**src/rtl/led_pkg.sv**
```systemverilog
// rtl/led_pkg.sv - shared duty type and PWM frame helpers for the LED driver
package led_pkg;

   localparam int LED_DUTY_W = 8;

   typedef logic [LED_DUTY_W-1:0] duty_t;

   // Last pwm_cnt value of a frame: the counter runs 0..2^w-2, so a frame is 2^w-1 ticks.
   function automatic int pwm_max(input int w);
      return (1 << w) - 2;
   endfunction

endpackage

```
**src/rtl/led_pwm_timebase.sv**
```systemverilog
// rtl/led_pwm_timebase.sv - prescaler and PWM frame counter, held at zero while disabled
module led_pwm_timebase
   import led_pkg::*;
#(
   parameter int DUTY_W   = LED_DUTY_W,
   parameter int PRESCALE = 16
) (
   input  logic              clk,
   input  logic              rst,
   input  logic              enable,
   output logic              tick,
   output logic [DUTY_W-1:0] pwm_cnt,
   output logic              wrap
);

   localparam int PS_W = (PRESCALE > 1) ? $clog2(PRESCALE) : 1;
   localparam logic [PS_W-1:0]   PS_LAST  = PS_W'(PRESCALE - 1);
   localparam logic [DUTY_W-1:0] CNT_LAST = DUTY_W'(pwm_max(DUTY_W));

   logic [PS_W-1:0] prescaler;

   assign tick = enable && (prescaler == PS_LAST);
   assign wrap = tick && (pwm_cnt == CNT_LAST);

   always_ff @(posedge clk or negedge rst) begin
      if (!rst) begin
         prescaler <= '0;
         pwm_cnt   <= '0;
      end else if (!enable) begin
         prescaler <= '0;
         pwm_cnt   <= '0;
      end else begin
         prescaler <= tick ? '0 : prescaler + PS_W'(1);
         if (tick) begin
            pwm_cnt <= wrap ? '0 : pwm_cnt + DUTY_W'(1);
         end
      end
   end

endmodule

```
**src/rtl/led_pwm_driver.sv**
```systemverilog
// rtl/led_pwm_driver.sv - per-channel PWM LED driver with frame-synchronous double-buffered duties
module led_pwm_driver
   import led_pkg::*;
#(
   parameter int NUM_CH   = 8,
   parameter int DUTY_W   = LED_DUTY_W,
   parameter int PRESCALE = 16
) (
   input  logic                     clk,
   input  logic                     rst,
   input  logic                     enable,
   input  logic [NUM_CH*DUTY_W-1:0] duty_data,
   input  logic                     duty_valid,
   output logic                     duty_ready,
   output logic [NUM_CH-1:0]        led,
   output logic                     frame_start
);

   logic              tick;
   logic              wrap;
   logic [DUTY_W-1:0] pwm_cnt;
   logic [DUTY_W-1:0] active  [NUM_CH];
   logic [DUTY_W-1:0] pending [NUM_CH];
   logic              pend_flag;
   logic              boundary;

   led_pwm_timebase #(
      .DUTY_W   (DUTY_W),
      .PRESCALE (PRESCALE)
   ) u_timebase (
      .clk     (clk),
      .rst     (rst),
      .enable  (enable),
      .tick    (tick),
      .pwm_cnt (pwm_cnt),
      .wrap    (wrap)
   );

   // A disabled driver has no frame in flight, so any edge is a safe commit point.
   assign boundary   = !enable || (tick && wrap);
   assign duty_ready = !pend_flag;

   // Commit and accept are exclusive: commit needs the flag set, accept needs it clear.
   always_ff @(posedge clk or negedge rst) begin
      if (!rst) begin
         for (int i = 0; i < NUM_CH; i++) begin
            active[i]  <= '0;
            pending[i] <= '0;
         end
         pend_flag <= 1'b0;
      end else if (pend_flag && boundary) begin
         active    <= pending;
         pend_flag <= 1'b0;
      end else if (duty_valid && !pend_flag) begin
         for (int i = 0; i < NUM_CH; i++) begin
            pending[i] <= duty_data[i*DUTY_W +: DUTY_W];
         end
         pend_flag <= 1'b1;
      end
   end

   always_ff @(posedge clk or negedge rst) begin
      if (!rst) begin
         led         <= '0;
         frame_start <= 1'b0;
      end else begin
         frame_start <= wrap;
         for (int i = 0; i < NUM_CH; i++) begin
            led[i] <= enable && (pwm_cnt < active[i]);
         end
      end
   end

endmodule

```
**config.mk**
```make
export PLATFORM = asap7
export DESIGN_NAME = led_pwm_driver
export DESIGN_NICKNAME = d
export VERILOG_FILES = /design/src/rtl/led_pkg.sv /design/src/rtl/led_pwm_timebase.sv /design/src/rtl/led_pwm_driver.sv
export SDC_FILE = /design/constraint.sdc
export NUM_CORES = 1
export LEC_CHECK = 0
export ABC_AREA = 0
export BUFFER_PORTS_ARGS = -buffer_cell BUFx3_ASAP7_75t_R
export CORE_AREA = 1.5 1.5 18.8 17.3
export CORNER = TC
export CTS_CLUSTER_SIZE = 25
export DETAILED_ROUTE_END_ITERATION = 10
export DIE_AREA = 0 0 20.3 18.8
export GPL_TIMING_DRIVEN = 0
export PLACE_DENSITY = 0.64
export SYNTH_ARGS = -nofsm -noshare
export SYNTH_HDL_FRONTEND = slang
export SYNTH_SLANG_ARGS = --single-unit
```
**constraint.sdc**
```tcl
# times in ps, capacitances in fF
create_clock -name clk -period 280 [get_ports clk]
set_input_delay 14 -clock clk [delete_from_list [all_inputs] [get_ports clk]]
set_output_delay 14 -clock clk [all_outputs]
set_load 10 [all_outputs]
```
==> results of run 1 <==
[per-layer routing]
metal	share of wire, %	vias up	wire [µm]	global-route usage (%)
M4	7.4	60	187	2.26
M1	-	3139	-	-
M5	2.5	0	64	1.59
M7	0	-	0	0
M3	49	411	1230	15.5
M6	0	0	0	0
M2	41	4748	1040	19.3
[worst max-delay path, delay by kind of cell (launching register included)]
kind                   cells  cell delay, ps
and+or+nand+nor            3             119
DFF                        1              71
AOI/OAI and AO/OA          2              48
buffers and inverters      2              48
[final timing paths]
kind                                            start           to  slack (ps)  cells after the start
worst max-delay path            u_timebase.pwm_cnt[2]    active[2]         -30                      7
worst min-delay path                              rst  pending[14]           9                      5
worst max register to register  u_timebase.pwm_cnt[2]    active[2]         -30                      7
worst min register to register            pending[46]   active[46]          55                      1
max in group asynchronous                         rst   active[49]         175                      7
min in group clk                           duty_valid  pending[24]          11                      5
[placed cells by master, fill, tap and decap left out, types with 8 or more instances in the layout]
| master | instances |
|---|---|
| BUFx2 | 283 |
| DFFASRHQNx1 | 150 |
| TIEHIx1 | 150 |
| BUFx3 | 102 |
| AO21x1 | 70 |
| NOR2x1 | 68 |
| AOI21x1 | 64 |
| INVx1 | 48 |
| AND2x4 | 42 |
| AND2x2 | 30 |
| NAND2x1 | 23 |
| BUFx6f | 19 |
| BUFx10 | 17 |
| AOI22x1 | 13 |
| XOR2x2 | 12 |
| AO22x1 | 11 |
| OA211x2 | 9 |
| OAI21x1 | 8 |
| AND3x1 | 8 |
| OAI22x1 | 8 |
| MAJx2 | 8 |
| OA21x2 | 8 |
[state kept, by name, summed over array words and instances (netlist names)]
| register | cells |
|---|---|
| frame_start | 1 |
| pend_flag | 1 |
| led | 8 |
| active | 64 |
| u_timebase.prescaler | 4 |
| u_timebase.pwm_cnt | 8 |
| pending | 64 |
[where the power goes]
group          internal [W]  total, W  switching [W]
logic              0.000355  0.000598       0.000243
clock network      0.000305  0.000619       0.000314
registers          0.000749  0.000910       0.000161
[cell families after synthesis]
logic type | Yosys count
XOR/XNOR | 16
AO/OA/AOI/OAI | 203
flip-flops | 150
other | 1
AND/OR/NAND/NOR | 188
adder cells (fa/ha/maj) | 8
buffers and inverters | 91
[stage by stage]
stage	area, µm²	util (%)
3_5_place_dp	124	45.8
2_1_floorplan	113	-
4_1_cts	147	54.5
3_3_place_gp	123	45.4
5_1_grt	156	57.8
6_report	156	57.8
[layout make-up]
cell class,instances,area (µm²)
inverter,51,2.29
tap,116,3.38
buffer,37,4.49
clock buffer,18,3.57
tie,150,6.56
clock inverter,14,2.97
fill,1357,114
multi-input combinational,415,45.5
timing repair buffer,379,30.8
sequential,150,56.9
[repair_timing]
item,CTS,global route
cloned,0,7
resized for setup,12,70
setup buffers,17,11
hold endpoints to repair,192,28
hold buffers,211,54
pin swaps,6,6
endpoints found under the setup margin,76,97
==> reports/metrics.cfg, run 1 <==
[synthesis]
synth_top_area_share_pct = 53.6
synth_common_cells = 150 x DFFASRHQNx1, 72 x AO21x1, 71 x AND2x2, 68 x NOR2x1, 64 x AOI21x1
synthXorXnorAreaFrac_pct = 2.42
synthSimpleGateAreaFrac_pct = 15.8
yosysTopAreaCell = DFFASRHQNx1
synth_comb_area_leader = compound AO/OA/AOI/OAI gates
synth.ff_latch_count = 150
synthArstFlopShare_pct = 100
syn_area_per_cell_um2 = 0.162
ys_warn_count = 1
netlist-cell-type-count = 29
synth.area.top_cells = DFFASRHQNx1 54%, AOI21x1 7.0%, AO21x1 5.9%, AND2x2 5.9%, NOR2x1 5.6%
yosysSeqAreaShare_pct = 53.6
synth_fa_ha_area_share_pct = 0.989
synth_area_um2 = 106
synth.most_common_cell = DFFASRHQNx1
synth_compound_area_share_pct = 21.4
synth_flop_cell = DFFASRHQNx1
syn_inst = 657

[power_and_ir_drop]
fin_total_pwr_w = 0.00213
ir_drop_v = 0.00476
p_leak_nw = 118
p_per_area_nw_per_um2 = 13600

[route]
num_vias = 8358
drt_iter0_markers = 151
ant_nets = 0
routed_wl_mm = 2.52
first_pass_iters = 4
wl_per_cell_um = 1.90
routed_via_density = 6.28
drc_errors = 0

[timing]
min_period_over_period_pct = 111
finalMaxSlewViolations = 0
setup_tns_ps = -1715
holdWs_ps = 9.09
setup_viol = 64
finalWorstSetupSlack_ps = -30.1
worst_pin_slew_ps = 137
max_slew_margin_pct = 57.1
min_period_ps = 310
max_freq_mhz = 3230
fin_skew_ps = 5.88
hold_viol_final = 0
rsz0062_at_grt = true

[floorplanning]
ioPinCount = 78
core-area_um2 = 271
initial_utilization_pct = 39.2
die_width_um = 20.3
dieArea_um2 = 382
fp.dieH_um = 18.8
rows = 58

[worst_setup_path]
cp_max_fo = 5
crit_type = reg -> reg
arrival_ps = 375
cp-end-kind = flip-flop
cp.required_ps = 345
path_cells = OR4x1 -> OR5x1 -> AO21x2 -> BUFx6f -> BUFx6f -> AND2x2 -> AOI21x1
path_common_cell = BUFx6f
cp_slowest_cell = DFFASRHQNx1
start_kind = flip-flop
critPathMaxStageDelay_ps = 71

[min_path]
hp-class = in -> async

[grt]
grt_max_degree = 52
grt_pass1_wl_mm = 3.80
first_global_vias = 7358
gr-usage-all-layers_pct = 7.87
grt-ovfl-total = 0

[finish]
antenna_cells = 0
syn_to_final_growth_pct = 47.4
drive_gt1_share_pct = 47.4
fin_nets = 1269
final_cells = 1330

[placement]
gp_congestion = 0.538
place_inst = 1002
dpl.hpwl_mm = 1.59
portBuffers = 77
pre_cts_ws_ps = -56.2

[cts]
clock_path_buffers = 2
clock-root-buffer = BUFx4
clkSinkCount = 150
cts_tree = done
numCtsBuffers = 17
htreeDepth = 4
insertion_delay_ps = 86
clk_pin_slew_ps = 19

[job]
max_cap_violations = 0

[status]
violations = setup timing
outcome = finished with violations

(Power assumes the default switching activity.)
==> run 2: changes to the inputs <==
- CTS_BUF_LIST: not set -> BUFx2_ASAP7_75t_R BUFx4_ASAP7_75t_R BUFx8_ASAP7_75t_R
==> reports/metrics.cfg, run 2 (synthesized netlist as in run 1, its figures left out) <==
[status]
outcome = finished with violations
violations = setup timing

[cts]
clk_pin_slew_ps = 20
cts_tree = done
clock-root-buffer = BUFx4
clock_path_buffers = 2
clkSinkCount = 150
numCtsBuffers = 17
insertion_delay_ps = 82
htreeDepth = 4

[floorplanning]
ioPinCount = 78
rows = 58
initial_utilization_pct = 39.2
core-area_um2 = 271
die_width_um = 20.3
dieArea_um2 = 382
fp.dieH_um = 18.8

[placement]
gp_congestion = 0.538
pre_cts_ws_ps = -56.2
place_inst = 1002
portBuffers = 77
dpl.hpwl_mm = 1.59

[finish]
fin_nets = 1242
top_regs = active (64), pending (64)
finish.utilization_pct = 55.5
drive_gt1_share_pct = 46.1
layout_common_cells = 271 x BUFx2, 150 x DFFASRHQNx1, 150 x TIEHIx1
layout_commonest_cell = BUFx2
syn_to_final_growth_pct = 41.5
final_cells = 1303
antenna_cells = 0
fillers = 1367

[worst_setup_path]
timing.rr.start = u_timebase.pwm_cnt[2]
cp-end-kind = flip-flop
reg2reg_to = active[21]
start_kind = flip-flop
arrival_ps = 373
crit_type = reg -> reg
cp.required_ps = 341
cp_slowest_cell = DFFASRHQNx1
worst_r2r_path_depth = 7
critPathMaxStageDelay_ps = 72
startpoint = u_timebase.pwm_cnt[2]
regToRegSetupSlack_ps = -32
path_cells = OR4x1 -> OR5x1 -> AO21x1 -> BUFx2 -> BUFx6f -> AND2x2 -> AOI21x1
cp_max_fo = 10

[timing]
setup_viol = 64
finalWorstSetupSlack_ps = -31.6
rsz0062_at_grt = true
fin_skew_ps = 5.59
max_freq_mhz = 3210
finalMaxSlewViolations = 0
holdWs_ps = 2.52
min_period_over_period_pct = 111
max_slew_margin_pct = 57.8
min_period_ps = 312
worst_pin_slew_ps = 135
hold_viol_final = 0

[route]
wl_per_cell_um = 1.90
drc_errors = 0
routed_via_density = 6.27
num_vias = 8175
first_pass_iters = 4
ant_nets = 0
routed_wl_mm = 2.48
drt_iter0_markers = 155

[power_and_ir_drop]
pwr-share-seq_pct = 45.4
p_sw_w = 0.000686
p_int_w = 0.00129
clock_power_share_pct = 27.5
p_per_area_nw_per_um2 = 13100
ir_drop_v = 0.00437
p_leak_nw = 108
p_sw_share_pct = 34.8
fin_total_pwr_w = 0.00197
combPwrFrac_pct = 27.1

[min_path]
whs_path_depth = 5
min-delay-start = duty_data[49]
hold_end = pending[9]
hp-class = in -> reg

[grt]
grt_pass1_wl_mm = 3.81
gr-usage-all-layers_pct = 7.89
grt_max_degree = 52
grt-ovfl-total = 0
first_global_vias = 7346

[job]
max_cap_violations = 0

[run 2: power by group through the flow]
stage / sequential, W / combinational [W] / clock [W]
floorplan: 0.000891 / 0.000391 / 0
global route: 0.000908 / 0.000562 / 0.000567
detailed placement: 0.000912 / 0.000468 / 0
CTS: 0.000898 / 0.000522 / 0.000549
finish: 0.000897 / 0.000534 / 0.000543
global placement: 0.000915 / 0.000456 / 0
[run 2: final cells by class]
class | instances | area, µm² | area share, %
clock inverter | 15 | 3.03 | 2.02
sequential | 150 | 56.9 | 37.9
clock buffer | 17 | 2.90 | 1.93
timing repair buffer | 352 | 28.1 | 18.7
tap | 116 | 3.38 | 2.25
multi-input combinational | 415 | 43.1 | 28.7
inverter | 51 | 2.29 | 1.52
tie | 150 | 6.56 | 4.37
buffer | 37 | 4.02 | 2.68
[run 2: worst max path at each step]
stage                 endpoint  slack (ps)  cells past startpoint
detailed placement  active[59]         -56                      8
global placement    active[62]         -55                      8
global route        active[33]         -37                      7
CTS                  active[2]         -35                      8
floorplan           active[13]         -35                      8
finish              active[21]         -32                      7
[run 2: critical path, delay by kind of cell, from the launching register on]
family                 cells  cell delay, ps
DFF                        1              72
AOI/OAI and AO/OA          2              43
and+or+nand+nor            3             121
buffers and inverters      2              53
[run 2: per-stage QoR]
stage,cell area [µm²],setup TNS [ps]
3_5_place_dp,124,-3755
2_1_floorplan,113,-2199
5_1_grt,150,-2156
3_3_place_gp,123,-3747
4_1_cts,147,-2073
6_report,150,-1741
[run 2: what timing repair did]
| action | in CTS | in global routing |
|---|---|---|
| hold buffers | 211 | 41 |
| resized for setup | 12 | 4 |
| cloned | 0 | 1 |
| endpoints found under the setup margin | 76 | 97 |
| hold endpoints to repair | 192 | 30 |
| setup buffers | 17 | 3 |
| pin swaps | 6 | 4 |
[run 2: layer usage]
layer  up-vias  GRT usage [%]  wire length (µm)
M7           -              0                 0
M6           0              0                 0
M5           0           1.59                60
M4          51           2.14               184
M3         403           15.8              1230
M2        4636           19.2              1010
M1        3085              -                 -
==> run 3: changes to the inputs <==
- BUFFER_PORTS_ARGS: -buffer_cell BUFx3_ASAP7_75t_R -> not set
- DONT_BUFFER_PORTS: not set -> 1
- PLACE_DENSITY: 0.64 -> 0.61
- TNS_END_PERCENT: not set -> 50
==> reports/metrics.cfg, run 3 (synthesized netlist as in run 1, its figures left out) <==
[timing]
worst_pin_slew_ps = 311
finalMaxSlewViolations = 0
hold_viol_final = 1
finalWorstSetupSlack_ps = -24.0
holdWs_ps = -0.0363
min_period_ps = 304
rsz0062_at_grt = true
max_slew_margin_pct = 2.70
setup_viol = 125
fin_skew_ps = 6.01
max_freq_mhz = 3290
min_period_over_period_pct = 109

[route]
num_vias = 8037
routed_via_density = 6.34
wl_m3_mm = 1.25
wl_per_cell_um = 1.99
routed_wl_mm = 2.53
m2_length_mm = 1.01
drt_iter0_markers = 187
first_pass_iters = 6
ant_nets = 0
wl_m4_um = 187
drc_errors = 0

[worst_setup_path]
cp.required_ps = 340
timing.rr.start = pend_flag
start_kind = flip-flop
reg2reg_to = active[44]
cp_max_fo = 10
cp-end-kind = flip-flop
regToRegSetupSlack_ps = -24
crit_type = reg -> reg
arrival_ps = 364
worst_r2r_path_depth = 7

[power_and_ir_drop]
p_leak_nw = 111
p_sw_w = 0.000653
ir_drop_v = 0.00374
p_int_w = 0.00133
p_sw_share_pct = 32.9
pwr-share-seq_pct = 46.0
combPwrFrac_pct = 29.6
p_per_area_nw_per_um2 = 13200
fin_total_pwr_w = 0.00198
clock_power_share_pct = 24.4

[finish]
final_cells = 1268
drive_gt1_share_pct = 45.1
fin_nets = 1209
layout_commonest_cell = BUFx2
layout_common_cells = 292 x BUFx2, 150 x DFFASRHQNx1, 150 x TIEHIx1
fillers = 1393
top_regs = active (64), pending (64)
antenna_cells = 0
syn_to_final_growth_pct = 41.1

[cts]
clock-root-buffer = BUFx4
cts_tree = done
clkSinkCount = 150
clock_path_buffers = 2
htreeDepth = 4
numCtsBuffers = 17
insertion_delay_ps = 82
clk_pin_slew_ps = 21

[status]
outcome = finished with violations
violations = hold timing, setup timing

[placement]
gp_congestion = 0.545
place_inst = 922
portBuffers = 0
dpl.hpwl_mm = 1.51

[floorplanning]
fp.dieH_um = 18.8
rows = 58
ioPinCount = 78
core-area_um2 = 271
die_width_um = 20.3
initial_utilization_pct = 39.2
dieArea_um2 = 382

[grt]
grt_pass1_wl_mm = 3.71
grt-ovfl-total = 0
grt_max_degree = 151
first_global_vias = 7090
gr-usage-all-layers_pct = 7.80

[job]
max_cap_violations = 0

[min_path]
hp-class = in -> async

==> run 3: changes by cell type in the layout (fill, tap and decap cells not counted), sizes merged <==
cell,previous run,this run
BUF,406,375
CKINVDC,6,0
INV,60,62
==> run 3: stage by stage <==
step	area (µm²)	util, %	setup TNS [ps]	hold WS, ps	setup WS [ps]
3_3_place_gp	116	42.9	-6760	3.64	-59.7
6_report	150	55.3	-2129	-0.0363	-24.0
4_1_cts	140	51.9	-2035	-45.7	-29.6
5_1_grt	150	55.3	-2953	-0.567	-31.2
2_1_floorplan	113	-	-2400	-7.16	-35.4
3_5_place_dp	116	42.9	-6865	4.01	-62.6
==> run 3: worst max path at each step <==
stage | start | to | cells past startpoint
2_1_floorplan | u_timebase.pwm_cnt[3] | active[13] | 8
3_3_place_gp | pend_flag | pending[16] | 6
3_5_place_dp | pend_flag | pending[12] | 6
4_1_cts | u_timebase.pwm_cnt[3] | active[4] | 8
5_1_grt | u_timebase.prescaler[2] | active[44] | 8
6_report | pend_flag | active[44] | 7
==> run 3: power groups by stage <==
stage | Combinational (W) | Clock (W) | Sequential (W)
finish | 0.000588 | 0.000484 | 0.000912
floorplan | 0.000391 | 0 | 0.000891
detailed placement | 0.000420 | 0 | 0.000914
global route | 0.000615 | 0.000509 | 0.000922
CTS | 0.000538 | 0.000488 | 0.000908
global placement | 0.000415 | 0 | 0.000915
==> run 3: what timing repair did <==
action / 4_1_cts / 5_1_grt
hold buffers: 197 / 89
endpoints found under the hold margin: 235 / 70
cloned: 6 / 1
endpoints found under the setup margin: 138 / 138
setup buffers: 16 / 8
pin swaps: 7 / 32
==> run 3: cell type report <==
type / instances / area [µm²] / area share [%]
timing repair buffer: 317 / 25.1 / 16.7
tie: 150 / 6.56 / 4.38
tap: 116 / 3.38 / 2.26
clock buffer: 19 / 3.15 / 2.10
clock inverter: 11 / 0.962 / 0.643
inverter: 51 / 2.30 / 1.54
sequential: 150 / 56.9 / 38.0
multi-input combinational: 415 / 45.1 / 30.1
buffer: 39 / 6.34 / 4.24
==> run 3: layer usage <==
layer / track usage [%] / up-vias / part of all wire (%)
M1: - / 3017 / -
M2: 19.0 / 4504 / 40
M3: 15.1 / 443 / 49
M4: 1.99 / 69 / 7.4
M5: 2.22 / 2 / 3.1
M6: 0 / 2 / 0
M7: 0.0904 / - / 0.079
==> run 3: critical path, stage by stage, from the launching register on <==
cell and delay, ps:
DFFASRHQNx1 106, BUFx3 41, BUFx6f 20, AO21x2 31, BUFx6f 24, BUFx12f 22, AND2x2 21, AOI21x1 11
